Note: the PDK is modified. The flow below ran on ASAP7 with modified .lib files, in which the cells' delays, pin capacitances and power were randomly rescaled. The results are therefore not those of the original ASAP7. The other PDK files (.lef, .gds, wire RC) are unchanged.

===== config.mk =====
export PLATFORM = asap7
export DESIGN_NAME = clb_cfg_emitter
export DESIGN_NICKNAME = d
export VERILOG_FILES = /design/src/rtl/clb_cfg_emitter.sv
export SDC_FILE = /design/constraint.sdc
export NUM_CORES = 1
export LEC_CHECK = 0
export BUFFER_PORTS_ARGS = -buffer_cell BUFx2_ASAP7_75t_R
export CAP_MARGIN = 0
export CORE_UTILIZATION = 52
export CORNER = WC
export CTS_CLUSTER_SIZE = 16
export DETAILED_ROUTE_END_ITERATION = 16
export GPL_TIMING_DRIVEN = 0
export PLACE_DENSITY = 0.74
export SLEW_MARGIN = 20
export SYNTH_ARGS = -nofsm -noshare
export SYNTH_HDL_FRONTEND = slang
export SYNTH_SLANG_ARGS = --single-unit
export WC_NLDM_LIB_FILES = /design/modified/asap7sc7p5t_AO_RVT_SS_nldm_211120.lib /design/modified/asap7sc7p5t_INVBUF_RVT_SS_nldm_220122.lib /design/modified/asap7sc7p5t_OA_RVT_SS_nldm_211120.lib /design/modified/asap7sc7p5t_SIMPLE_RVT_SS_nldm_211120.lib /design/modified/asap7sc7p5t_SEQ_RVT_SS_nldm_220123.lib

===== constraint.sdc =====
# times in ps, capacitances in fF
create_clock -name clk -period 527 [get_ports clk]
set_input_delay 79.05 -clock clk [delete_from_list [all_inputs] [get_ports clk]]
set_output_delay 79.05 -clock clk [all_outputs]
set_load 10 [all_outputs]

===== src/rtl/clb_cfg_emitter.sv =====
// Serializes one CLB configuration frame onto an AXI-stream master: per-input type and index, then the LUT truth table.
// Define CLB_CFG_EMITTER_TLAST_EN to raise tlast on the final truth-table beat; otherwise tlast stays 0.
module clb_cfg_emitter #(
    parameter int LUT_WIDTH            = 4,
    parameter int BITSTREAM_DATA_WIDTH = 1
) (
    input  logic                            clk,
    input  logic                            rst_n,
    input  logic                            start,
    input  logic [2*LUT_WIDTH-1:0]          cfg_input_types,
    input  logic [8*LUT_WIDTH-1:0]          cfg_input_indices,
    input  logic [2**LUT_WIDTH-1:0]         cfg_lut_table,
    output logic                            cfg_bitstream_tvalid,
    output logic [BITSTREAM_DATA_WIDTH-1:0] cfg_bitstream_tdata,
    output logic                            cfg_bitstream_tlast,
    input  logic                            cfg_bitstream_tready,
    output logic                            busy,
    output logic                            done
);

    localparam int LUT_BITS = 2**LUT_WIDTH;
    localparam int IN_W     = (LUT_WIDTH > 1) ? $clog2(LUT_WIDTH) : 1;
    localparam int BIT_W    = (LUT_WIDTH > 3) ? LUT_WIDTH : 3;

    localparam logic [IN_W-1:0]  LAST_IN      = IN_W'(LUT_WIDTH - 1);
    localparam logic [BIT_W-1:0] LAST_LUT_BIT = BIT_W'(LUT_BITS - 1);
    localparam logic [BIT_W-1:0] LAST_TYPE    = BIT_W'(1);
    localparam logic [BIT_W-1:0] LAST_INDEX   = BIT_W'(7);

    localparam logic [1:0] IDLE       = 2'd0;
    localparam logic [1:0] SEND_TYPE  = 2'd1;
    localparam logic [1:0] SEND_INDEX = 2'd2;
    localparam logic [1:0] SEND_LUT   = 2'd3;

    logic [1:0]                      state_reg, state_next;
    logic [IN_W-1:0]                 in_idx_reg, in_idx_next;
    logic [BIT_W-1:0]                bit_idx_reg, bit_idx_next;
    logic [2*LUT_WIDTH-1:0]          types_reg;
    logic [8*LUT_WIDTH-1:0]          indices_reg;
    logic [LUT_BITS-1:0]             lut_reg;
    logic                            tvalid_reg, busy_reg, done_reg, tlast_reg;
    logic [BITSTREAM_DATA_WIDTH-1:0] tdata_reg, tdata_next;
    logic                            load, finish, beat_bit, tlast_next, xfer;

    logic [1:0] type_arr [LUT_WIDTH];
    logic [7:0] idx_arr  [LUT_WIDTH];

    generate
        for (genvar gi = 0; gi < LUT_WIDTH; gi++) begin : g_unpack
            assign type_arr[gi] = types_reg[2*gi +: 2];
            assign idx_arr[gi]  = indices_reg[8*gi +: 8];
        end
    endgenerate

    assign xfer = tvalid_reg && cfg_bitstream_tready;

    // Next-state logic describes the beat that will be presented next cycle,
    // so the data/tlast registers are loaded with that beat one edge early.
    always_comb begin
        state_next   = state_reg;
        in_idx_next  = in_idx_reg;
        bit_idx_next = bit_idx_reg;
        load         = 1'b0;
        finish       = 1'b0;
        case (state_reg)
            IDLE: begin
                if (start) begin
                    state_next   = SEND_TYPE;
                    in_idx_next  = '0;
                    bit_idx_next = '0;
                    load         = 1'b1;
                end
            end
            SEND_TYPE: begin
                if (xfer) begin
                    if (bit_idx_reg == LAST_TYPE) begin
                        bit_idx_next = '0;
                        state_next   = SEND_INDEX;
                    end else begin
                        bit_idx_next = bit_idx_reg + 1'b1;
                    end
                end
            end
            SEND_INDEX: begin
                if (xfer) begin
                    if (bit_idx_reg == LAST_INDEX) begin
                        bit_idx_next = '0;
                        if (in_idx_reg == LAST_IN) begin
                            state_next = SEND_LUT;
                        end else begin
                            in_idx_next = in_idx_reg + 1'b1;
                            state_next  = SEND_TYPE;
                        end
                    end else begin
                        bit_idx_next = bit_idx_reg + 1'b1;
                    end
                end
            end
            default: begin
                if (xfer) begin
                    if (bit_idx_reg == LAST_LUT_BIT) begin
                        bit_idx_next = '0;
                        state_next   = IDLE;
                        finish       = 1'b1;
                    end else begin
                        bit_idx_next = bit_idx_reg + 1'b1;
                    end
                end
            end
        endcase
    end

    always_comb begin
        beat_bit = 1'b0;
        if (load) begin
            // Shadow registers are not yet loaded; beat 0 comes straight from the bus.
            beat_bit = cfg_input_types[0];
        end else begin
            case (state_next)
                SEND_TYPE:  beat_bit = type_arr[in_idx_next][bit_idx_next[0]];
                SEND_INDEX: beat_bit = idx_arr[in_idx_next][bit_idx_next[2:0]];
                SEND_LUT:   beat_bit = lut_reg[bit_idx_next[LUT_WIDTH-1:0]];
                default:    beat_bit = 1'b0;
            endcase
        end
        tdata_next    = '0;
        tdata_next[0] = beat_bit;
`ifdef CLB_CFG_EMITTER_TLAST_EN
        tlast_next = (state_next == SEND_LUT) && (bit_idx_next == LAST_LUT_BIT);
`else
        tlast_next = 1'b0;
`endif
    end

    always_ff @(posedge clk) begin
        if (!rst_n) begin
            state_reg   <= IDLE;
            in_idx_reg  <= '0;
            bit_idx_reg <= '0;
            types_reg   <= '0;
            indices_reg <= '0;
            lut_reg     <= '0;
            tvalid_reg  <= 1'b0;
            busy_reg    <= 1'b0;
            done_reg    <= 1'b0;
            tdata_reg   <= '0;
            tlast_reg   <= 1'b0;
        end else begin
            state_reg   <= state_next;
            in_idx_reg  <= in_idx_next;
            bit_idx_reg <= bit_idx_next;
            if (load) begin
                types_reg   <= cfg_input_types;
                indices_reg <= cfg_input_indices;
                lut_reg     <= cfg_lut_table;
            end
            tvalid_reg <= (state_next != IDLE);
            busy_reg   <= (state_next != IDLE);
            done_reg   <= finish;
            tdata_reg  <= tdata_next;
            tlast_reg  <= tlast_next;
        end
    end

    assign cfg_bitstream_tvalid = tvalid_reg;
    assign cfg_bitstream_tdata  = tdata_reg;
    assign cfg_bitstream_tlast  = tlast_reg;
    assign busy                 = busy_reg;
    assign done                 = done_reg;

endmodule


===== asap7_excerpts/config.mk =====
# Excerpt of asap7/config.mk
# The design's config.mk overrides what is set with ?=.
export DONT_USE_CELLS          = *x1p*_ASAP7* *xp*_ASAP7*
export DONT_USE_CELLS          += SDF* ICG*
export MIN_ROUTING_LAYER       ?= M2
export MIN_CLK_ROUTING_LAYER   ?= M4
export MAX_ROUTING_LAYER       ?= M7

===== asap7_excerpts/tech.lef =====
# Excerpt of asap7/lef/asap7_tech_1x_201209.lef
LAYER M2
  TYPE ROUTING ;
  DIRECTION HORIZONTAL ;
  WIDTH 0.018 ;
  PITCH 0.045 0.036 ;
END M2
LAYER M3
  TYPE ROUTING ;
  DIRECTION VERTICAL ;
  PITCH 0.036 ;
  WIDTH 0.018 ;
END M3
LAYER M4
  TYPE ROUTING ;
  DIRECTION HORIZONTAL ;
  PITCH 0.048 ;
  WIDTH 0.024 ;
END M4
LAYER M5
  TYPE ROUTING ;
  DIRECTION VERTICAL ;
  PITCH 0.048 ;
  WIDTH 0.024 ;
END M5
LAYER M6
  TYPE ROUTING ;
  DIRECTION HORIZONTAL ;
  PITCH 0.064 ;
  WIDTH 0.032 ;
END M6
LAYER M7
  TYPE ROUTING ;
  DIRECTION VERTICAL ;
  PITCH 0.064 ;
  WIDTH 0.032 ;
  TYPE ROUTING ;
  DIRECTION VERTICAL ;
END M7
# Excerpt of asap7/lef/asap7sc7p5t_28_R_1x_220121a.lef
SITE asap7sc7p5t
  CLASS CORE ;
  SIZE 0.054 BY 0.270 ;
END asap7sc7p5t

===== asap7_excerpts/setRC.tcl =====
# Excerpt of asap7/setRC.tcl
# kohm/um and fF/um, for estimates until the routed wires are extracted.
set_layer_rc -layer M2 -resistance 4.62311E-02 -capacitance 1.84542E-01
set_layer_rc -layer M3 -resistance 3.63251E-02 -capacitance 1.53955E-01
set_layer_rc -layer M4 -resistance 2.03083E-02 -capacitance 1.89434E-01
set_layer_rc -layer M5 -resistance 1.93005E-02 -capacitance 1.71593E-01
set_layer_rc -layer M6 -resistance 1.18619E-02 -capacitance 1.76146E-01
set_layer_rc -layer M7 -resistance 1.25311E-02 -capacitance 1.47030E-01
set_wire_rc -signal -resistance 3.23151E-02 -capacitance 1.73323E-01
set_wire_rc -clock -resistance 5.13971E-02 -capacitance 1.44549E-01

===== asap7_excerpts/modified/cells.lib =====
/* Modified .lib (not the original ASAP7 values) */
/* An excerpt, not the whole library; the values are the modified ones that the flow read. It holds,
   for a selection of cell families, the type with the most total area after synthesis of the first
   run. It also covers part of the worst setup path after layout of the first run. Delay tables are
   given for some arcs of that path, cut to the rows and columns near its slews and loads. Where
   several tables fit an arc's edges, the slowest sets its delay; tables that set no delay on this
   path are left out. Further tables are examples, with their first few index points only. All files
   have the units and conditions of the first. Other cells, attributes and tables are omitted. */
/* /design/modified/asap7sc7p5t_AO_RVT_SS_nldm_211120.lib (modified) */
library (asap7sc7p5t_AO_RVT_SS_nldm_211120) {
  delay_model : table_lookup;
  capacitive_load_unit (1,ff);
  leakage_power_unit : "1pW";
  time_unit : "1ps";
  voltage_unit : "1V";
  input_threshold_pct_fall : 50;
  input_threshold_pct_rise : 50;
  nom_voltage : 0.63;
  output_threshold_pct_fall : 50;
  output_threshold_pct_rise : 50;
  slew_lower_threshold_pct_fall : 10;
  slew_lower_threshold_pct_rise : 10;
  slew_upper_threshold_pct_fall : 90;
  slew_upper_threshold_pct_rise : 90;
  lu_table_template (delay_template_7x7_x1) {
    variable_1 : input_net_transition;
    variable_2 : total_output_net_capacitance;
  }
  cell (AO21x1_ASAP7_75t_R) {
    area : 0.08748;
    leakage_power () {
      value : 1643.44;
    }
    pin (Y) {
      direction : output;
      function : "(A1 * A2) + (B)";
      max_capacitance : 46.08;
    }
    pin (A1) {
      direction : input;
      capacitance : 0.41675;
      rise_capacitance : 0.41675;
      fall_capacitance : 0.410719;
    }
    pin (A2) {
      direction : input;
      capacitance : 0.427884;
      rise_capacitance : 0.427691;
      fall_capacitance : 0.427884;
    }
    pin (B) {
      direction : input;
      capacitance : 0.428604;
      rise_capacitance : 0.425526;
      fall_capacitance : 0.428604;
    }
  }
  cell (AO221x1_ASAP7_75t_R) {
    area : 0.1458;
    pin (Y) {
      direction : output;
      function : "(A1 * A2) + (B1 * B2) + (C)";
      max_capacitance : 46.08;
      timing () {
        related_pin : "C";
        timing_sense : positive_unate;
        timing_type : combinational;
        when : "(A1 * !A2 * B1 * !B2)";
        cell_fall (delay_template_7x7_x1) {
          index_1 ("10, 20, 40");
          index_2 ("0.72, 1.44");
          values ( \
            "38.425, 43.088", \
            "40.2762, 44.9374", \
            "44.0131, 48.6666" \
          );
        }
      }
    }
    pin (A1) {
      direction : input;
      capacitance : 0.354096;
      rise_capacitance : 0.351798;
      fall_capacitance : 0.354096;
    }
    pin (A2) {
      direction : input;
      capacitance : 0.327781;
      rise_capacitance : 0.327045;
      fall_capacitance : 0.327781;
    }
    pin (B1) {
      direction : input;
      capacitance : 0.391761;
      rise_capacitance : 0.391671;
      fall_capacitance : 0.391761;
    }
    pin (B2) {
      direction : input;
      capacitance : 0.365359;
      rise_capacitance : 0.365359;
      fall_capacitance : 0.362046;
    }
    pin (C) {
      direction : input;
      capacitance : 0.362795;
      rise_capacitance : 0.359401;
      fall_capacitance : 0.362795;
    }
  }
}
/* /design/modified/asap7sc7p5t_INVBUF_RVT_SS_nldm_220122.lib (modified) */
library (asap7sc7p5t_INVBUF_RVT_SS_nldm_211120) {
  lu_table_template (delay_template_7x7_x1) {
    variable_1 : input_net_transition;
    variable_2 : total_output_net_capacitance;
  }
  power_lut_template (power_template_7x7_x1) {
    variable_1 : input_transition_time;
    variable_2 : total_output_net_capacitance;
  }
  cell (BUFx2_ASAP7_75t_R) {
    area : 0.0729;
    leakage_power () {
      value : 1376.71;
    }
    pin (Y) {
      direction : output;
      function : "A";
      max_capacitance : 92.16;
      timing () {
        related_pin : "A";
        timing_sense : positive_unate;
        timing_type : combinational;
        cell_rise (delay_template_7x7_x1) {
          index_1 ("5, 10");
          index_2 ("1.44, 2.88");
          values ( \
            "20.502, 24.952", \
            "22.0955, 26.5655" \
          );
        }
      }
      internal_power () {
        related_pin : "A";
        rise_power (power_template_7x7_x1) {
          index_1 ("5, 10");
          index_2 ("1.44, 2.88");
          values ( \
            "0.101331, 0.105947", \
            "0.0999303, 0.104391" \
          );
        }
      }
    }
    pin (A) {
      direction : input;
      capacitance : 0.562215;
      rise_capacitance : 0.562215;
      fall_capacitance : 0.562076;
    }
  }
  cell (INVx1_ASAP7_75t_R) {
    area : 0.04374;
    leakage_power () {
      value : 749.587;
    }
    pin (Y) {
      direction : output;
      function : "!A";
      max_capacitance : 46.08;
      timing () {
        related_pin : "A";
        timing_sense : negative_unate;
        timing_type : combinational;
        cell_rise (delay_template_7x7_x1) {
          index_1 ("5, 10");
          index_2 ("0.72, 1.44");
          values ( \
            "7.94882, 11.6986", \
            "9.3644, 13.1401" \
          );
        }
      }
    }
    pin (A) {
      direction : input;
      capacitance : 0.474588;
      rise_capacitance : 0.474588;
      fall_capacitance : 0.474052;
    }
  }
}
/* /design/modified/asap7sc7p5t_OA_RVT_SS_nldm_211120.lib (modified) */
library (asap7sc7p5t_OA_RVT_SS_nldm_211120) {
  lu_table_template (delay_template_7x7_x1) {
    variable_1 : input_net_transition;
    variable_2 : total_output_net_capacitance;
  }
  power_lut_template (power_template_7x7_x1) {
    variable_1 : input_transition_time;
    variable_2 : total_output_net_capacitance;
  }
  cell (OA211x2_ASAP7_75t_R) {
    area : 0.11664;
    leakage_power () {
      value : 2087.59;
    }
    pin (Y) {
      direction : output;
      function : "(A1 * B * C) + (A2 * B * C)";
      max_capacitance : 92.16;
      internal_power () {
        related_pin : "C";
        when : "(!A1 * A2 * B)";
        rise_power (power_template_7x7_x1) {
          index_1 ("5, 10");
          index_2 ("1.44, 2.88, 5.76");
          values ( \
            "0.132668, 0.136144, 0.141088", \
            "0.132044, 0.135531, 0.14052" \
          );
        }
      }
    }
    pin (A1) {
      direction : input;
      capacitance : 0.429892;
      rise_capacitance : 0.427551;
      fall_capacitance : 0.429892;
    }
    pin (A2) {
      direction : input;
      capacitance : 0.457333;
      rise_capacitance : 0.457333;
      fall_capacitance : 0.456905;
    }
    pin (B) {
      direction : input;
      capacitance : 0.346695;
      rise_capacitance : 0.346695;
      fall_capacitance : 0.341938;
    }
    pin (C) {
      direction : input;
      capacitance : 0.356398;
      rise_capacitance : 0.356398;
      fall_capacitance : 0.349856;
    }
  }
  cell (OA31x2_ASAP7_75t_R) {
    area : 0.2187;
    pin (Y) {
      direction : output;
      function : "(A1 * B1) + (A2 * B1) + (A3 * B1)";
      max_capacitance : 92.16;
      timing () {
        related_pin : "B1";
        timing_sense : positive_unate;
        timing_type : combinational;
        when : "(A1 * !A2 * !A3)";
        cell_fall (delay_template_7x7_x1) {
          index_1 ("10, 20");
          index_2 ("1.44, 2.88");
          values ( \
            "31.205, 35.7773", \
            "33.8081, 38.3806" \
          );
        }
      }
    }
    pin (A1) {
      direction : input;
      capacitance : 0.780092;
      rise_capacitance : 0.770639;
      fall_capacitance : 0.780092;
    }
    pin (A2) {
      direction : input;
      capacitance : 0.784139;
      rise_capacitance : 0.776876;
      fall_capacitance : 0.784139;
    }
    pin (A3) {
      direction : input;
      capacitance : 0.953885;
      rise_capacitance : 0.953885;
      fall_capacitance : 0.950902;
    }
    pin (B1) {
      direction : input;
      capacitance : 0.44285;
      rise_capacitance : 0.44285;
      fall_capacitance : 0.437434;
    }
  }
}
/* /design/modified/asap7sc7p5t_SIMPLE_RVT_SS_nldm_211120.lib (modified) */
library (asap7sc7p5t_SIMPLE_RVT_SS_nldm_211120) {
  lu_table_template (delay_template_7x7_x1) {
    variable_1 : input_net_transition;
    variable_2 : total_output_net_capacitance;
  }
  cell (AND4x1_ASAP7_75t_R) {
    area : 0.10206;
    leakage_power () {
      value : 1355.73;
    }
    pin (Y) {
      direction : output;
      function : "(A * B * C * D)";
      max_capacitance : 46.08;
      timing () {
        related_pin : "A";
        timing_sense : positive_unate;
        timing_type : combinational;
        cell_rise (delay_template_7x7_x1) {
          index_1 ("5, 10, 20");
          index_2 ("0.72, 1.44");
          values ( \
            "33.6971, 39.2996", \
            "34.5902, 40.1728", \
            "36.6086, 42.196" \
          );
        }
      }
    }
    pin (A) {
      direction : input;
      capacitance : 0.497755;
      rise_capacitance : 0.497163;
      fall_capacitance : 0.497755;
    }
    pin (B) {
      direction : input;
      capacitance : 0.459847;
      rise_capacitance : 0.459847;
      fall_capacitance : 0.451919;
    }
    pin (C) {
      direction : input;
      capacitance : 0.456578;
      rise_capacitance : 0.456578;
      fall_capacitance : 0.447271;
    }
    pin (D) {
      direction : input;
      capacitance : 0.473833;
      rise_capacitance : 0.473833;
      fall_capacitance : 0.463322;
    }
  }
  cell (NAND2x1_ASAP7_75t_R) {
    area : 0.08748;
    leakage_power () {
      value : 785.323;
    }
    pin (Y) {
      direction : output;
      function : "(!A) + (!B)";
      max_capacitance : 46.08;
      timing () {
        related_pin : "A";
        timing_sense : negative_unate;
        timing_type : combinational;
        cell_rise (delay_template_7x7_x1) {
          index_1 ("5, 10");
          index_2 ("0.72, 1.44, 2.88");
          values ( \
            "15.5491, 20.4795, 30.1325", \
            "17.257, 22.2298, 31.9229" \
          );
        }
      }
    }
    pin (A) {
      direction : input;
      capacitance : 1.00814;
      rise_capacitance : 1.00814;
      fall_capacitance : 0.972738;
    }
    pin (B) {
      direction : input;
      capacitance : 1.00764;
      rise_capacitance : 1.00754;
      fall_capacitance : 1.00764;
    }
  }
  cell (NOR2x1_ASAP7_75t_R) {
    area : 0.08748;
    leakage_power () {
      value : 1460.73;
    }
    pin (Y) {
      direction : output;
      function : "(!A * !B)";
      max_capacitance : 46.08;
      timing () {
        related_pin : "A";
        timing_sense : negative_unate;
        timing_type : combinational;
        cell_rise (delay_template_7x7_x1) {
          index_1 ("5, 10, 20");
          index_2 ("0.72, 1.44");
          values ( \
            "14.7814, 19.7105", \
            "16.5114, 21.4771", \
            "19.5063, 24.5091" \
          );
        }
      }
    }
    pin (A) {
      direction : input;
      capacitance : 0.78037;
      rise_capacitance : 0.757866;
      fall_capacitance : 0.78037;
    }
    pin (B) {
      direction : input;
      capacitance : 0.793193;
      rise_capacitance : 0.793193;
      fall_capacitance : 0.791763;
    }
  }
  cell (OR2x2_ASAP7_75t_R) {
    area : 0.08748;
    leakage_power () {
      value : 1406.14;
    }
    pin (Y) {
      direction : output;
      function : "(A) + (B)";
      max_capacitance : 92.16;
    }
    pin (A) {
      direction : input;
      capacitance : 0.525068;
      rise_capacitance : 0.515754;
      fall_capacitance : 0.525068;
    }
    pin (B) {
      direction : input;
      capacitance : 0.540371;
      rise_capacitance : 0.540371;
      fall_capacitance : 0.539255;
    }
  }
  cell (OR3x1_ASAP7_75t_R) {
    area : 0.08748;
    pin (Y) {
      direction : output;
      function : "(A) + (B) + (C)";
      max_capacitance : 46.08;
      timing () {
        related_pin : "A";
        timing_sense : positive_unate;
        timing_type : combinational;
        cell_fall (delay_template_7x7_x1) {
          index_1 ("20, 40, 80");
          index_2 ("1.44, 2.88");
          values ( \
            "58.0145, 68.7487", \
            "64.5707, 75.3112", \
            "76.3277, 87.3113" \
          );
        }
      }
    }
    pin (A) {
      direction : input;
      capacitance : 0.609589;
      rise_capacitance : 0.609589;
      fall_capacitance : 0.608767;
    }
    pin (B) {
      direction : input;
      capacitance : 0.567102;
      rise_capacitance : 0.559783;
      fall_capacitance : 0.567102;
    }
    pin (C) {
      direction : input;
      capacitance : 0.567681;
      rise_capacitance : 0.557764;
      fall_capacitance : 0.567681;
    }
  }
  cell (OR4x1_ASAP7_75t_R) {
    area : 0.10206;
    pin (Y) {
      direction : output;
      function : "(A) + (B) + (C) + (D)";
      max_capacitance : 46.08;
      timing () {
        related_pin : "A";
        timing_sense : positive_unate;
        timing_type : combinational;
        cell_fall (delay_template_7x7_x1) {
          index_1 ("10, 20, 40");
          index_2 ("0.72, 1.44");
          values ( \
            "60.2849, 67.8082", \
            "62.3198, 69.8217", \
            "68.1143, 75.6042" \
          );
        }
      }
    }
    pin (A) {
      direction : input;
      capacitance : 0.614927;
      rise_capacitance : 0.614927;
      fall_capacitance : 0.611799;
    }
    pin (B) {
      direction : input;
      capacitance : 0.565967;
      rise_capacitance : 0.558864;
      fall_capacitance : 0.565967;
    }
    pin (C) {
      direction : input;
      capacitance : 0.561497;
      rise_capacitance : 0.552721;
      fall_capacitance : 0.561497;
    }
    pin (D) {
      direction : input;
      capacitance : 0.58269;
      rise_capacitance : 0.571973;
      fall_capacitance : 0.58269;
    }
  }
  cell (TIELOx1_ASAP7_75t_R) {
    area : 0.04374;
    leakage_power () {
      value : 1.44793;
    }
    pin (L) {
      direction : output;
      function : "0";
    }
  }
  cell (XNOR2x2_ASAP7_75t_R) {
    area : 0.16038;
    leakage_power () {
      value : 4329.55;
    }
    pin (Y) {
      direction : output;
      function : "(A * B) + (!A * !B)";
      max_capacitance : 92.16;
      timing () {
        related_pin : "B";
        timing_sense : negative_unate;
        timing_type : combinational;
        when : "!A";
        cell_rise (delay_template_7x7_x1) {
          index_1 ("20, 40, 80");
          index_2 ("1.44, 2.88");
          values ( \
            "51.459, 57.2113", \
            "57.6458, 63.408", \
            "66.2336, 71.9795" \
          );
        }
      }
    }
    pin (A) {
      direction : input;
      capacitance : 0.766862;
      rise_capacitance : 0.76617;
      fall_capacitance : 0.766862;
    }
    pin (B) {
      direction : input;
      capacitance : 0.729972;
      rise_capacitance : 0.729972;
      fall_capacitance : 0.657601;
    }
  }
}
/* /design/modified/asap7sc7p5t_SEQ_RVT_SS_nldm_220123.lib (modified) */
library (asap7sc7p5t_SEQ_RVT_SS_nldm_220123) {
  lu_table_template (delay_template_7x7) {
    variable_1 : input_net_transition;
    variable_2 : total_output_net_capacitance;
  }
  power_lut_template (passive_power_template_7x1) {
    variable_1 : input_transition_time;
  }
  cell (DFFHQNx1_ASAP7_75t_R) {
    area : 0.2916;
    leakage_power () {
      value : 3557.51;
    }
    pin (QN) {
      direction : output;
      function : "IQN";
      max_capacitance : 46.08;
      timing () {
        related_pin : "CLK";
        timing_sense : non_unate;
        timing_type : rising_edge;
        cell_fall (delay_template_7x7) {
          index_1 ("20, 40, 80");
          index_2 ("1.44, 2.88");
          values ( \
            "84.3325, 97.6756", \
            "91.2966, 104.643", \
            "102.14, 115.48" \
          );
        }
      }
    }
    pin (CLK) {
      direction : input;
      capacitance : 0.352844;
      rise_capacitance : 0.352788;
      fall_capacitance : 0.352844;
      internal_power () {
        when : "(!D * !QN)";
        fall_power (passive_power_template_7x1) {
          index_1 ("5, 10");
          values ( \
            "0.356529, 0.354867" \
          );
        }
      }
    }
    pin (D) {
      direction : input;
      capacitance : 0.414534;
      rise_capacitance : 0.414534;
      fall_capacitance : 0.409739;
    }
    ff (IQN,IQNN) {
      clocked_on : "CLK";
      next_state : "!D";
    }
  }
}

The following results are with the modified .lib, not the original.
; After elaboration in Yosys (flattened, before gate mapping)
; Index checks and enable logic that the tools add are counted.
[op_classes]
add_sub_neg = 2
mul = 0
n_div = 0
n_lt_le_gt_ge = 4
eq_ne = 9
shift = 0
mux = 39
n_bitwise = 3
n_reduce_logical = 4
[ops]
columns = op, n
row1 = $mux 2, 14
row2 = $mux 4, 7
row3 = $bmux 8 s2, 1
row4 = $mux 8, 2
row5 = $pmux 4 s3, 1
row6 = $eq 2x2->1 const B, 4
row7 = $mux 1, 8
row8 = $pmux 2 s3, 1
row9 = $lt 4x5->1 const B, 1
row10 = $reduce_or 5->1, 1
row11 = $add 4x1->4 const B, 1
row12 = $bmux 1 s4, 1
row13 = $bmux 2 s2, 1
row14 = $eq 2x1->1 const B, 2
row15 = $eq 4x1->1 const B, 1
row16 = $eq 4x3->1 const B, 1
row17 = $eq 4x4->1 const B, 1
row18 = $lt 3x4->1 const B, 1
row19 = $pmux 2 s2, 1
row20 = $bmux 1 s3, 1
row21 = $ge 3x3->1 const B, 1
row22 = $not 2->3, 1
row23 = $pmux 1 s3, 1
row24 = $add 2x1->2 const B, 1
row25 = 5 further kinds, 6
[word_totals]
ff_bits = 67
latchBits = 0
ramBits = 0
romBits = 0
output_inout_bits = 5
wordCells = 70
memories = 0

; Depth between registers and ports, before layout
; Gate-level depths: netlist of the first run.
[logic_depth]
ltp_word = 13
ltp_mapped = 11

; Least setup slack after synthesis of the first run
; OpenSTA, ideal clock, no wires.
[synth_timing]
path_kind = flip-flop to flip-flop
from = register bit_idx_reg[0]
to = register tdata_reg, in the netlist cfg_bitstream_tdata
t_arrival_ps = 530.9
t_required_ps = 518.1
setup_slack_ps = -12.8
stages_incl_launch_ff = 10
n_path_buf = 0
period_less_slack_ps = 539.8
cell_sequence = DFFHQNx1 -> OR3x1 -> OR3x1 -> XNOR2x2 -> OAI22x1 -> AO221x1 -> OR4x1 -> OA211x2 -> OA31x2 -> OA31x2
[synth_between]
elab_chain_len = 12
word_cells_on_any_way = 40
[synth_lines]
columns = item, line_no
row1 = "start, declared", 37  ; logic [BIT_W-1:0] bit_idx_reg, bit_idx_next;
row2 = "start signal, assigned", 151  ; bit_idx_reg <= bit_idx_next;
row3 = $eq 4x3->1, 86  ; if (bit_idx_reg == LAST_INDEX) begin
row4 = $mux 2, 86
row5 = $mux 2, 85  ; if (xfer) begin
row6 = $pmux 2 s2, 65  ; case (state_reg)
row7 = $not 2->3 (implied by the code), "120, 121"
row8 = $bmux 8 s2 / $bmux 2 s2 (equally long branches), "121, 120"
row9 = $mux 8 (implied by the code) / $mux 2 (equally long branches) (2 in a row), "121, 120"
row10 = $bmux 1 s3 / $mux 1 (equally long branches), "121, 120"
row11 = $mux 1 (on tied branches), "121, 120"
row12 = $pmux 1 s3 (*), 119  ; case (state_next)
row13 = $mux 1 (*), 115  ; if (load) begin
row14 = "end signal, assigned", 160  ; tdata_reg <= tdata_next;
row15 = "end, declared", 42  ; logic [BITSTREAM_DATA_WIDTH-1:0] tdata_reg, tdata_next;
; Every way passes the cells marked *; elsewhere a longest branch is shown, timed or not. The select of a mux whose other input is x is not followed.
; A chain may end at the register's enable or synchronous reset.

; Worst setup path in the final report of the first run
; Ends and elaborated chain as after synthesis.

; Use of the excerpt's cells after synthesis of the first run
[synth_cells_by_type]
columns = cell_type, n, total_area_um2
row1 = DFFHQNx1, 67, 19.537
row2 = OA211x2, 58, 6.765
row3 = BUFx2, 83, 6.051
row4 = NAND2x1, 65, 5.686
row5 = AO21x1, 40, 3.499
row6 = OR2x2, 17, 1.487
row7 = AND4x1, 11, 1.123
row8 = OA31x2, 4, 0.875
row9 = INVx1, 19, 0.831
row10 = NOR2x1, 8, 0.700
row11 = OR3x1, 6, 0.525
row12 = OR4x1, 3, 0.306
row13 = XNOR2x2, 1, 0.160
row14 = AO221x1, 1, 0.146
row15 = TIELOx1, 1, 0.044
row16 = other types (18), 44, 5.322
row17 = all cells, 428, 53.057

; Cell delays on the worst setup path of the routed design of the first run
; With extracted wires. A load is pins plus wire; the timer also models wire resistance, so a delay can differ from the table's value at that load.
[layout_path_start]
path_kind = flip-flop to flip-flop
launch_clock_arrival_ps = 77.7
[layout_arcs]
columns = cell_type, arc, edge_in_out, input_wire_delay_ps, input_slew_ps, load_cap_fF, arc_delay_ps
row1 = DFFHQNx1, CLK -> QN, rise -> fall, 0.0, 34.9, 2.39, 98.2
row2 = OR3x1, C -> Y, fall -> fall, 0.2, 51.7, 2.04, 72.6
row3 = OR3x1, A -> Y, fall -> fall, 0.1, 39.4, 2.41, 71.5
row4 = XNOR2x2, B -> Y, fall -> rise, 0.1, 43.4, 1.70, 59.4
row5 = OAI22x1, B2 -> Y, rise -> fall, 0.1, 24.0, 1.06, 14.3
row6 = AO221x1, C -> Y, fall -> fall, 0.1, 17.6, 0.91, 41.0
row7 = OR4x1, A -> Y, fall -> fall, 0.1, 17.5, 0.45, 59.0
row8 = OA211x2, B -> Y, fall -> fall, 0.0, 22.8, 1.93, 44.8
row9 = OA31x2, A3 -> Y, fall -> fall, 0.4, 20.1, 0.75, 27.7
row10 = OA31x2, B1 -> Y, fall -> fall, 0.1, 12.5, 0.52, 28.9
[layout_capture]
t_arrival_ps = 596.4
t_required_ps = 600.6
setup_slack_ps = 4.2

The following results are with the modified .lib, not the original.
==> flow_results.xml, run 1 <==
<?xml version="1.0" encoding="UTF-8"?>
<metrics>
  <group name="routing">
    <metric name="wirelength" unit="mm">1.087</metric>
    <metric name="drt-m2-wl" unit="um">403</metric>
    <metric name="count_of_vias_placed_by_the_detailed_router" unit="">3976</metric>
    <metric name="via_per_inst" unit="">6.682</metric>
    <metric name="m3WireLength" unit="um">552</metric>
    <metric name="detail_route.first_pass.iterations" unit="">4</metric>
    <metric name="drc_errors" unit="">0</metric>
    <metric name="routed_length_on_m4" unit="um">88</metric>
    <metric name="drt.antenna.violating_nets" unit="">0</metric>
    <metric name="avg_wl_per_cell" unit="um">1.827</metric>
    <metric name="first_iter_violations" unit="">70</metric>
  </group>
  <group name="floorplanning">
    <metric name="io_pins" unit="">65</metric>
    <metric name="design.die.area" unit="um^2">146.4</metric>
    <metric name="core.rowCount" unit="">37</metric>
    <metric name="floorplan.initialDensity" unit="%">52.88</metric>
    <metric name="die_h" unit="um">12.10</metric>
    <metric name="core_region_area" unit="um^2">100.3</metric>
    <metric name="die_width" unit="um">12.10</metric>
  </group>
  <group name="global_route">
    <metric name="groute.usage.overall" unit="%">9.316</metric>
    <metric name="grt_max_degree" unit="">12</metric>
    <metric name="globalRouteOverflowTotal" unit="">0</metric>
    <metric name="grt_first_pass_wirelength" unit="mm">1.767</metric>
    <metric name="grt_pass1_vias" unit="">3926</metric>
  </group>
  <group name="sta">
    <metric name="post-route-period-util" unit="%">99.20</metric>
    <metric name="hold_ws" unit="ps">45.72</metric>
    <metric name="maxClockFrequency" unit="GHz">1.913</metric>
    <metric name="rsz0062_at_grt" unit="">yes</metric>
    <metric name="finalHoldViolations" unit="">0</metric>
    <metric name="worstMarginPinSlew" unit="ps">125.0</metric>
    <metric name="finalWorstPathRequiredPeriod" unit="ps">522.8</metric>
    <metric name="setup_ws" unit="ps">4.210</metric>
    <metric name="finClkSkew" unit="ps">9.114</metric>
    <metric name="finalMaxSlewViolations" unit="">0</metric>
    <metric name="max_slew_margin" unit="%">60.93</metric>
    <metric name="setup_violations" unit="">0</metric>
  </group>
  <group name="pwr">
    <metric name="cellPowerDensity" unit="nW/um^2">3438</metric>
    <metric name="lkg_pwr" unit="nW">718.7</metric>
    <metric name="power.ir.vdd_worst" unit="mV">1.665</metric>
    <metric name="design_power_total" unit="mW">0.2152</metric>
  </group>
  <group name="outcome">
    <metric name="run_status" unit="">completed</metric>
  </group>
  <group name="critical_path">
    <metric name="critical_path_peak_fanout" unit="">3</metric>
    <metric name="crit_required" unit="ps">601</metric>
    <metric name="worst-setup-path-type" unit="">register to register</metric>
    <metric name="critical_path.startpoint_type" unit="">register</metric>
    <metric name="r2r-start" unit="">bit_idx_reg[0]</metric>
    <metric name="setup.worst_path.end_class" unit="">register</metric>
    <metric name="critical_path_arrival" unit="ps">596</metric>
    <metric name="critical_path.startpoint" unit="">bit_idx_reg[0]</metric>
  </group>
  <group name="placed_design">
    <metric name="gp_congestion" unit="">0.5275</metric>
    <metric name="place_ws" unit="ps">-51.12</metric>
    <metric name="placement.io_buffers" unit="">62</metric>
    <metric name="place_hpwl" unit="um">791</metric>
    <metric name="dp.cells" unit="">564</metric>
  </group>
  <group name="finish">
    <metric name="layout.nets" unit="">576</metric>
    <metric name="post_layout_nonfiller_instances" unit="">595</metric>
    <metric name="largest_register_ffs" unit="">32</metric>
    <metric name="fillerInstances" unit="">583</metric>
    <metric name="diodes" unit="">0</metric>
    <metric name="flow.area_growth_from_synthesis" unit="%">18.00</metric>
    <metric name="drive_gt1_share" unit="%">52.59</metric>
    <metric name="multi_input_comb_area" unit="um^2">26.56</metric>
    <metric name="ff_latch_area" unit="um^2">19.54</metric>
  </group>
  <group name="clocking">
    <metric name="clock-sinks" unit="">67</metric>
    <metric name="cts_inserted_buffers" unit="">9</metric>
    <metric name="cts_max_level" unit="">3</metric>
    <metric name="cts_tree" unit="">built</metric>
    <metric name="clockRootBuffer" unit="">BUFx2_ASAP7_75t_R</metric>
    <metric name="cts.clk_slew.worst_paths" unit="ps">42</metric>
    <metric name="cts_buffer_depth" unit="">2</metric>
    <metric name="clk_latency_worst_skew_pair" unit="ps">81</metric>
  </group>
  <group name="logic_synthesis">
    <metric name="synthesis.yosys.warnings" unit="">1</metric>
    <metric name="netlist_area" unit="um^2">53.06</metric>
    <metric name="ys_ff_latch" unit="">67</metric>
    <metric name="syn-mean-instance-area" unit="um^2">0.1240</metric>
    <metric name="yosys_most_used_dff" unit="">DFFHQNx1_ASAP7_75t_R</metric>
    <metric name="synth_sequential_area_ratio" unit="%">36.82</metric>
    <metric name="netlist_instances" unit="">428</metric>
    <metric name="synthDistinctLibCells" unit="">33</metric>
    <metric name="synth_nets" unit="">488</metric>
    <metric name="synthArstFlopShare" unit="%">0</metric>
  </group>
  <group name="worst_hold_path">
    <metric name="hold_path.startpoint" unit="">cfg_input_types[2]</metric>
    <metric name="worstHoldPathType" unit="">input port to register</metric>
  </group>
  <group name="run">
    <metric name="maxCapViolations" unit="">0</metric>
  </group>
</metrics>
## worst paths after layout
kind	cells past startpoint	end	slack, ps
worst max-delay path	9	cfg_bitstream_tdata	4
worst min-delay path	3	types_reg[2]	46
worst max register to register	9	cfg_bitstream_tdata	4
worst min register to register	2	done	100
## what timing repair did
item                                    4_1_cts  5_1_grt
pin swaps                                     4       12
gates resized for setup                       3       11
endpoints found under the setup margin        1        1
hold buffers                                  0        0
setup buffers                                 7        8
## logic make-up after synthesis
group                  after synthesis  synth area share [%]
AO/OA/AOI/OAI                      123                 26.60
AND/OR/NAND/NOR                    132                 22.89
flip-flops                          67                 36.82
other                                1               0.08244
buffers and inverters              104                 13.30
XOR/XNOR                             1                0.3023
## routing by layer
metal	track usage, %	vias to the layer above	part of all wire [%]
M7	0	-	0
M6	0	0	0
M5	2.767	0	3.9
M4	3.756	48	8.1
M3	19.49	197	51
M2	19.33	2120	37
M1	-	1611	-
## Yosys cell counts, drive strengths merged, types with 2 or more instances
library cell	number	area [um^2]
OAI21	2	0.2333
AO21	40	3.499
AND4	11	1.123
OR5	3	0.3499
BUF	85	6.226
OA21	3	0.3062
OR4	3	0.3062
OA211	58	6.765
OR3	6	0.5249
AND5	3	0.3499
AOI211	4	0.6998
NAND2	65	5.686
INV	19	0.8311
NOR2	9	0.8456
AND2	11	0.9623
OA31	4	0.8748
OAI22	2	0.2916
DFFHQN	67	19.54
OR2	18	1.662
AND3	2	0.1750
AOI21	4	0.4666
## power breakdown
group          leakage [nW]  internal, mW  switching [mW]
combinational           495        0.0286          0.0253
clock                  13.2        0.0145          0.0372
sequential              210         0.103         0.00622
## area by class of cell
class / instances / area share [%]
Multi-Input combinational cell: 256 / 42.43
Tie cell: 1 / 0.06986
Timing Repair Buffer: 77 / 9.245
Tap cell: 74 / 3.447
Inverter: 19 / 1.327
Clock buffer: 10 / 1.234
Buffer: 85 / 10.41
Clock inverter: 6 / 0.6288
Sequential cell: 67 / 31.21
## placed cells by master, fill, tap and decap left out, types with 2 or more instances in the layout
cell                    n
BUFx2_ASAP7_75t_R     161
DFFHQNx1_ASAP7_75t_R   67
NAND2x1_ASAP7_75t_R    65
OA211x2_ASAP7_75t_R    58
AO21x1_ASAP7_75t_R     39
INVx1_ASAP7_75t_R      22
OR2x2_ASAP7_75t_R      17
AND2x2_ASAP7_75t_R     11
AND4x1_ASAP7_75t_R     11
NOR2x1_ASAP7_75t_R      8
OR3x1_ASAP7_75t_R       6
BUFx6f_ASAP7_75t_R      5
AOI21x1_ASAP7_75t_R     4
OA31x2_ASAP7_75t_R      4
AOI211x1_ASAP7_75t_R    4
BUFx3_ASAP7_75t_R       3
OA21x2_ASAP7_75t_R      3
OR5x1_ASAP7_75t_R       3
OR4x1_ASAP7_75t_R       3
AND5x1_ASAP7_75t_R      3
AND3x1_ASAP7_75t_R      2
OAI22x1_ASAP7_75t_R     2
OAI21x1_ASAP7_75t_R     2
BUFx4f_ASAP7_75t_R      2
## per-stage QoR
step / utilization, % / area (um^2) / TNS [ps]
after detailed placement: 59.53 / 59.73 / -51.12
final: 62.39 / 62.61 / 0
after global routing: 62.39 / 62.61 / -4.839
after global placement: 59.53 / 59.73 / -48.42
after floorplan: - / 53.06 / -3.571
after CTS: 61.39 / 61.60 / 0
## worst max-delay path, stage by stage (launching register included)
cell and delay [ps]:
DFFHQNx1_ASAP7_75t_R 98, OR3x1_ASAP7_75t_R 73, OR3x1_ASAP7_75t_R 71, XNOR2x2_ASAP7_75t_R 59, OAI22x1_ASAP7_75t_R 14, AO221x1_ASAP7_75t_R 41, OR4x1_ASAP7_75t_R 59, OA211x2_ASAP7_75t_R 45
OA31x2_ASAP7_75t_R 28, OA31x2_ASAP7_75t_R 29
(Power assumes the default switching activity.)
==> run 2: changes to the inputs <==
--- a/config.mk
+++ b/config.mk
@@ -7,6 +7,7 @@
 export LEC_CHECK = 0
 export BUFFER_PORTS_ARGS = -buffer_cell BUFx2_ASAP7_75t_R
 export CAP_MARGIN = 0
+export CORE_ASPECT_RATIO = 1.1
 export CORE_UTILIZATION = 52
 export CORNER = WC
 export CTS_CLUSTER_SIZE = 16
The following results are with the modified .lib, not the original.
==> flow_results.xml, run 2 (same netlist as run 1, synthesis figures left out) <==
<?xml version="1.0" encoding="UTF-8"?>
<metrics>
  <group name="global_route">
    <metric name="globalRouteOverflowTotal" unit="">0</metric>
    <metric name="grt_first_pass_wirelength" unit="mm">1.712</metric>
    <metric name="grt_pass1_vias" unit="">3872</metric>
    <metric name="groute.usage.overall" unit="%">9.020</metric>
    <metric name="grt_max_degree" unit="">12</metric>
  </group>
  <group name="placed_design">
    <metric name="placement.io_buffers" unit="">62</metric>
    <metric name="gp_congestion" unit="">0.5507</metric>
    <metric name="dp.cells" unit="">566</metric>
    <metric name="place_hpwl" unit="um">790.1</metric>
    <metric name="place_ws" unit="ps">-47.46</metric>
  </group>
  <group name="clocking">
    <metric name="cts_tree" unit="">built</metric>
    <metric name="clockRootBuffer" unit="">BUFx2_ASAP7_75t_R</metric>
    <metric name="postCtsHoldBufs" unit="">0</metric>
    <metric name="cts.clk_slew.worst_paths" unit="ps">38</metric>
    <metric name="clk_latency_worst_skew_pair" unit="ps">79</metric>
    <metric name="cts_max_level" unit="">3</metric>
    <metric name="cts_buffer_depth" unit="">2</metric>
    <metric name="cts_inserted_buffers" unit="">9</metric>
    <metric name="clock-sinks" unit="">67</metric>
  </group>
  <group name="floorplanning">
    <metric name="die_h" unit="um">12.59</metric>
    <metric name="die_width" unit="um">11.63</metric>
    <metric name="design.die.area" unit="um^2">146.5</metric>
    <metric name="io_pins" unit="">65</metric>
    <metric name="core_region_area" unit="um^2">98.07</metric>
    <metric name="core.rowCount" unit="">38</metric>
    <metric name="floorplan.initialDensity" unit="%">54.10</metric>
  </group>
  <group name="finish">
    <metric name="diodes" unit="">0</metric>
    <metric name="layout.nets" unit="">574</metric>
    <metric name="most_common_cell_after_layout_fill_and_taps_aside" unit="">BUFx2_ASAP7_75t_R</metric>
    <metric name="largest_register_ffs" unit="">32</metric>
    <metric name="drive_gt1_share" unit="%">52.79</metric>
    <metric name="post_layout_nonfiller_instances" unit="">595</metric>
    <metric name="flow.area_growth_from_synthesis" unit="%">17.34</metric>
    <metric name="final_cell_mix" unit="">162 x BUFx2_ASAP7_75t_R, 67 x DFFHQNx1_ASAP7_75t_R, 65 x NAND2x1_ASAP7_75t_R, 58 x OA211x2_ASAP7_75t_R, 39 x AO21x1_ASAP7_75t_R</metric>
  </group>
  <group name="sta">
    <metric name="setup_ws" unit="ps">8.432</metric>
    <metric name="finalHoldViolations" unit="">0</metric>
    <metric name="finClkSkew" unit="ps">6.966</metric>
    <metric name="finalWorstPathRequiredPeriod" unit="ps">518.6</metric>
    <metric name="rsz0062_at_grt" unit="">yes</metric>
    <metric name="finalMaxSlewViolations" unit="">0</metric>
    <metric name="maxClockFrequency" unit="GHz">1.928</metric>
    <metric name="max_slew_margin" unit="%">63.67</metric>
    <metric name="setup_violations" unit="">0</metric>
    <metric name="post-route-period-util" unit="%">98.40</metric>
    <metric name="worstMarginPinSlew" unit="ps">116.3</metric>
  </group>
  <group name="critical_path">
    <metric name="slowest_cell_delay_on_critical_path" unit="ps">104</metric>
    <metric name="critical_path.startpoint" unit="">bit_idx_reg[0]</metric>
    <metric name="cell_chain_of_the_critical_path" unit="">OR2x2, OR5x1, OAI21x1, NOR2x2, BUFx3, AO21x1, AO21x1, AND5x1, AOI211x1, OA31x2</metric>
    <metric name="critical_path_peak_fanout" unit="">9</metric>
    <metric name="critical_path.startpoint_type" unit="">register</metric>
    <metric name="crit_family" unit="">simple AND/OR/NAND/NOR gates</metric>
    <metric name="r2r-start" unit="">bit_idx_reg[0]</metric>
    <metric name="critical_path_arrival" unit="ps">577</metric>
    <metric name="crit_required" unit="ps">586</metric>
    <metric name="rrSetupSlack" unit="ps">8</metric>
    <metric name="cp_common_cell" unit="">AO21x1_ASAP7_75t_R</metric>
    <metric name="destination_of_the_worst_register_to_register_timing_path" unit="">cfg_bitstream_tdata</metric>
    <metric name="setup.worst_path.end_class" unit="">register</metric>
    <metric name="worst-setup-path-type" unit="">register to register</metric>
    <metric name="critPathBufInv" unit="">1</metric>
    <metric name="rr_worst_depth" unit="">10</metric>
    <metric name="critical_path.slowest_cell" unit="">OR5x1_ASAP7_75t_R</metric>
    <metric name="worst-path-stages" unit="">10</metric>
  </group>
  <group name="worst_hold_path">
    <metric name="hold_path.startpoint" unit="">rst_n</metric>
    <metric name="worstHoldPathType" unit="">input port to register</metric>
    <metric name="min_to" unit="">state_reg[1]</metric>
    <metric name="timing.hold.worst_path_depth" unit="">2</metric>
  </group>
  <group name="pwr">
    <metric name="power.ir.vdd_worst" unit="mV">1.433</metric>
    <metric name="lkg_pwr" unit="nW">705.4</metric>
    <metric name="cellPowerDensity" unit="nW/um^2">3476</metric>
  </group>
  <group name="routing">
    <metric name="drc_errors" unit="">0</metric>
    <metric name="via_per_inst" unit="">6.529</metric>
    <metric name="wirelength" unit="mm">1.052</metric>
    <metric name="count_of_vias_placed_by_the_detailed_router" unit="">3885</metric>
    <metric name="first_iter_violations" unit="">101</metric>
    <metric name="drt.antenna.violating_nets" unit="">0</metric>
    <metric name="avg_wl_per_cell" unit="um">1.768</metric>
    <metric name="detail_route.first_pass.iterations" unit="">4</metric>
  </group>
  <group name="outcome">
    <metric name="run_status" unit="">completed</metric>
  </group>
  <group name="run">
    <metric name="maxCapViolations" unit="">0</metric>
  </group>
</metrics>
[run 2: worst max path at each step]
stage                                     end
after global routing      cfg_bitstream_tdata
final                     cfg_bitstream_tdata
after global placement    cfg_bitstream_tdata
after detailed placement  cfg_bitstream_tdata
after floorplan           cfg_bitstream_tdata
after CTS                 cfg_bitstream_tdata
[run 2: metrics by stage]
step | utilization (%) | total power [mW] | hold WS, ps | setup TNS [ps] | instance area, um^2
after floorplan | - | 0.1554 | 100.8 | -3.571 | 53.06
after global placement | 60.97 | 0.1656 | 107.7 | -44.45 | 59.79
final | 63.49 | 0.2164 | 43.32 | 0 | 62.26
after global routing | 63.49 | 0.2241 | 37.38 | -3.100 | 62.26
after CTS | 62.93 | 0.2163 | 41.30 | 0 | 61.72
after detailed placement | 60.97 | 0.1661 | 106.3 | -47.46 | 59.79
[run 2: timing repair]
item                                    4_1_cts  5_1_grt
gates resized for setup                       3        4
pin swaps                                     2       10
gates cloned                                  0        0
endpoints found under the setup margin        1        1
setup buffers                                 7        6
[run 2: power breakdown]
group	switching, mW	internal (mW)	total, mW
Clock	0.0363	0.0165	0.0528
Sequential	0.00631	0.103	0.109
Combinational	0.0251	0.0287	0.0543
Total	0.0677	0.148	0.216
[run 2: layout make-up]
type | count | area [um^2]
Fill cell | 591 | 35.81
Multi-Input combinational cell | 256 | 26.56
Inverter | 19 | 0.8311
Buffer | 85 | 6.342
Clock buffer | 12 | 0.9185
Sequential cell | 67 | 19.54
Timing Repair Buffer | 75 | 5.511
Clock inverter | 4 | 0.2916
Tap cell | 76 | 2.216
Tie cell | 1 | 0.04374
[run 2: metal layers]
layer	routed length [um]	part of all wire (%)	vias up	GRT usage, %
M3	516	49	219	18.05
M2	391	37	2001	18.95
M4	79	7.5	55	2.402
M5	65	6.2	2	4.758
M1	-	-	1608	-
M7	0	0	-	0
M6	0	0	0	0
==> run 3: changes to the inputs <==
--- a/config.mk
+++ b/config.mk
@@ -8,12 +8,12 @@
 export BUFFER_PORTS_ARGS = -buffer_cell BUFx2_ASAP7_75t_R
 export CAP_MARGIN = 0
 export CORE_ASPECT_RATIO = 1.1
-export CORE_UTILIZATION = 52
+export CORE_UTILIZATION = 57
 export CORNER = WC
 export CTS_CLUSTER_SIZE = 16
 export DETAILED_ROUTE_END_ITERATION = 16
 export GPL_TIMING_DRIVEN = 0
-export PLACE_DENSITY = 0.74
+export PLACE_DENSITY = 0.77
 export SLEW_MARGIN = 20
 export SYNTH_ARGS = -nofsm -noshare
 export SYNTH_HDL_FRONTEND = slang
==> constraint.sdc (replaced) <==
# times in ps, capacitances in fF
create_clock -name clk -period 580 [get_ports clk]
set_input_delay 87 -clock clk [delete_from_list [all_inputs] [get_ports clk]]
set_output_delay 87 -clock clk [all_outputs]
set_load 10 [all_outputs]
The following results are with the modified .lib, not the original.
==> flow_results.xml, run 3 (same netlist as run 1, synthesis figures left out) <==
<?xml version="1.0" encoding="UTF-8"?>
<metrics>
  <group name="pwr">
    <metric name="power.clock.fraction" unit="%">25.0</metric>
    <metric name="lkg_pwr" unit="nW">686.4</metric>
    <metric name="cell_internal_pwr" unit="mW">0.1354</metric>
    <metric name="cellPowerDensity" unit="nW/um^2">3225</metric>
    <metric name="comb_power_share" unit="%">24.7</metric>
    <metric name="power.ir.vdd_worst" unit="mV">1.032</metric>
    <metric name="switchingPower" unit="mW">0.06131</metric>
    <metric name="power_frac_seq" unit="%">50.3</metric>
    <metric name="netSwitchingFraction" unit="%">31.05</metric>
  </group>
  <group name="global_route">
    <metric name="groute.usage.overall" unit="%">9.879</metric>
    <metric name="grt_pass1_vias" unit="">3874</metric>
    <metric name="globalRouteOverflowTotal" unit="">0</metric>
    <metric name="grt_first_pass_wirelength" unit="mm">1.716</metric>
    <metric name="grt_max_degree" unit="">12</metric>
  </group>
  <group name="clocking">
    <metric name="clockRootBuffer" unit="">BUFx2_ASAP7_75t_R</metric>
    <metric name="clk_latency_worst_skew_pair" unit="ps">80</metric>
    <metric name="cts_inserted_buffers" unit="">9</metric>
    <metric name="cts_tree" unit="">built</metric>
    <metric name="cts_max_level" unit="">3</metric>
    <metric name="cts_buffer_depth" unit="">2</metric>
    <metric name="clock-sinks" unit="">67</metric>
    <metric name="cts.clk_slew.worst_paths" unit="ps">39</metric>
  </group>
  <group name="finish">
    <metric name="diodes" unit="">0</metric>
    <metric name="final_cell_mix" unit="">157 x BUFx2_ASAP7_75t_R, 67 x DFFHQNx1_ASAP7_75t_R, 65 x NAND2x1_ASAP7_75t_R, 58 x OA211x2_ASAP7_75t_R, 40 x AO21x1_ASAP7_75t_R</metric>
    <metric name="fillerInstances" unit="">519</metric>
    <metric name="flow.area_growth_from_synthesis" unit="%">15.36</metric>
    <metric name="multi_input_comb_area" unit="um^2">26.42</metric>
    <metric name="ff_latch_area" unit="um^2">19.54</metric>
    <metric name="largest_register_ffs" unit="">32</metric>
    <metric name="final_area" unit="um^2">61.21</metric>
    <metric name="drive_gt1_share" unit="%">51.67</metric>
    <metric name="most_common_cell_after_layout_fill_and_taps_aside" unit="">BUFx2_ASAP7_75t_R</metric>
    <metric name="layout.nets" unit="">564</metric>
  </group>
  <group name="floorplanning">
    <metric name="core_region_area" unit="um^2">91.17</metric>
    <metric name="core.rowCount" unit="">37</metric>
    <metric name="io_pins" unit="">65</metric>
    <metric name="die_h" unit="um">12.12</metric>
    <metric name="design.die.area" unit="um^2">135.7</metric>
    <metric name="floorplan.initialDensity" unit="%">58.20</metric>
    <metric name="die_width" unit="um">11.20</metric>
  </group>
  <group name="routing">
    <metric name="detail_route.first_pass.iterations" unit="">4</metric>
    <metric name="via_per_inst" unit="">6.782</metric>
    <metric name="avg_wl_per_cell" unit="um">1.770</metric>
    <metric name="drt.antenna.violating_nets" unit="">0</metric>
    <metric name="routed_length_on_m4" unit="um">90</metric>
    <metric name="drt-m2-wl" unit="um">373</metric>
    <metric name="wirelength" unit="mm">1.032</metric>
    <metric name="first_iter_violations" unit="">112</metric>
    <metric name="drc_errors" unit="">0</metric>
    <metric name="count_of_vias_placed_by_the_detailed_router" unit="">3954</metric>
    <metric name="m3WireLength" unit="um">527</metric>
  </group>
  <group name="outcome">
    <metric name="run_status" unit="">completed</metric>
  </group>
  <group name="sta">
    <metric name="finalWorstPathRequiredPeriod" unit="ps">561.2</metric>
    <metric name="rsz0062_at_grt" unit="">no</metric>
    <metric name="maxClockFrequency" unit="GHz">1.782</metric>
    <metric name="setup_violations" unit="">0</metric>
    <metric name="worstMarginPinSlew" unit="ps">122.1</metric>
    <metric name="finalMaxSlewViolations" unit="">0</metric>
    <metric name="finalHoldViolations" unit="">0</metric>
    <metric name="finClkSkew" unit="ps">7.095</metric>
    <metric name="setup-tns-final" unit="ps">0</metric>
    <metric name="post-route-period-util" unit="%">96.76</metric>
    <metric name="max_slew_margin" unit="%">61.84</metric>
  </group>
  <group name="placed_design">
    <metric name="gp_congestion" unit="">0.5576</metric>
    <metric name="place_hpwl" unit="um">782.9</metric>
    <metric name="placement.io_buffers" unit="">62</metric>
    <metric name="post_dp_cell_area" unit="um^2">59.73</metric>
  </group>
  <group name="critical_path">
    <metric name="cell_chain_of_the_critical_path" unit="">INVx1, OR5x1, OAI21x1, NOR2x2, BUFx2, AO21x1, AO21x1, AND5x1, AOI211x1, OA31x2</metric>
    <metric name="crit_required" unit="ps">639</metric>
    <metric name="critical_path.startpoint" unit="">bit_idx_reg[3]</metric>
    <metric name="critPathBufInv" unit="">2</metric>
    <metric name="critical_path.startpoint_type" unit="">register</metric>
    <metric name="r2r-start" unit="">bit_idx_reg[3]</metric>
    <metric name="critical_path_arrival" unit="ps">620</metric>
    <metric name="cp_common_cell" unit="">AO21x1_ASAP7_75t_R</metric>
    <metric name="crit_family" unit="">simple AND/OR/NAND/NOR gates</metric>
    <metric name="rrSetupSlack" unit="ps">19</metric>
    <metric name="setup.worst_path.end_class" unit="">register</metric>
    <metric name="slowest_cell_delay_on_critical_path" unit="ps">124</metric>
    <metric name="critical_path_peak_fanout" unit="">10</metric>
    <metric name="critical_path.slowest_cell" unit="">DFFHQNx1_ASAP7_75t_R</metric>
    <metric name="worst-setup-path-type" unit="">register to register</metric>
  </group>
  <group name="run">
    <metric name="maxCapViolations" unit="">0</metric>
  </group>
  <group name="worst_hold_path">
    <metric name="hold_path.startpoint" unit="">cfg_input_types[0]</metric>
    <metric name="worstHoldPathType" unit="">input port to register</metric>
  </group>
</metrics>
## run 3: tightest hold or removal path, delay by kind of cell
family / cells / cell delay (ps)
AOI/OAI and AO/OA: 1 / 25
and+or+nand+nor: 1 / 26
buffers and inverters: 1 / 19
## run 3: path summary, 6_finish.rpt
path | end | cells after the start
max | cfg_bitstream_tdata | 10
max reg2reg | cfg_bitstream_tdata | 10
min reg2reg | types_reg[0] | 2
min | types_reg[0] | 3
## run 3: area by class of cell
cell class,count,share of cell area (%)
Clock inverter,3,0.3573
Inverter,19,1.358
Tie cell,1,0.07146
Tap cell,74,3.525
Multi-Input combinational cell,256,43.16
Clock buffer,13,1.691
Buffer,85,10.17
Sequential cell,67,31.92
Timing Repair Buffer,65,7.742
## run 3: power by group through the flow
stage	clock network, mW	logic [mW]	registers, mW
5_1_grt	0.0532	0.0516	0.0997
6_report	0.0494	0.0488	0.0992
3_5_place_dp	0	0.0485	0.102
4_1_cts	0.0498	0.0488	0.0993
2_1_floorplan	0	0.0397	0.102
3_3_place_gp	0	0.0479	0.103
## run 3: what timing repair did
action | in CTS | in global routing
cloned | 0 | 0
setup buffers | 2 | 1
hold buffers | 0 | 0
gates resized for setup | 0 | 0
hold endpoints to repair | 0 | 0
endpoints found under the setup margin | 1 | 1
## run 3: metrics by stage
step                total power [mW]  util [%]  hold WS, ps  cells  setup WS (ps)
floorplan                     0.1413         -        100.8    428          40.21
global placement              0.1504     65.52        108.5    564          6.118
detailed placement            0.1510     65.52        107.5    564         0.6907
CTS                           0.1979     67.06        48.58    582          9.319
global route                  0.2045     67.14        44.68    583          1.900
finish                        0.1974     67.14        50.30    583          18.80
## run 3: layer usage
layer	vias up	share of wire (%)	GRT usage [%]
M2	2090	36	20.69
M7	-	0	0
M5	0	4.0	3.457
M4	53	8.7	3.338
M3	223	51	20.59
M1	1588	-	-
M6	0	0	0
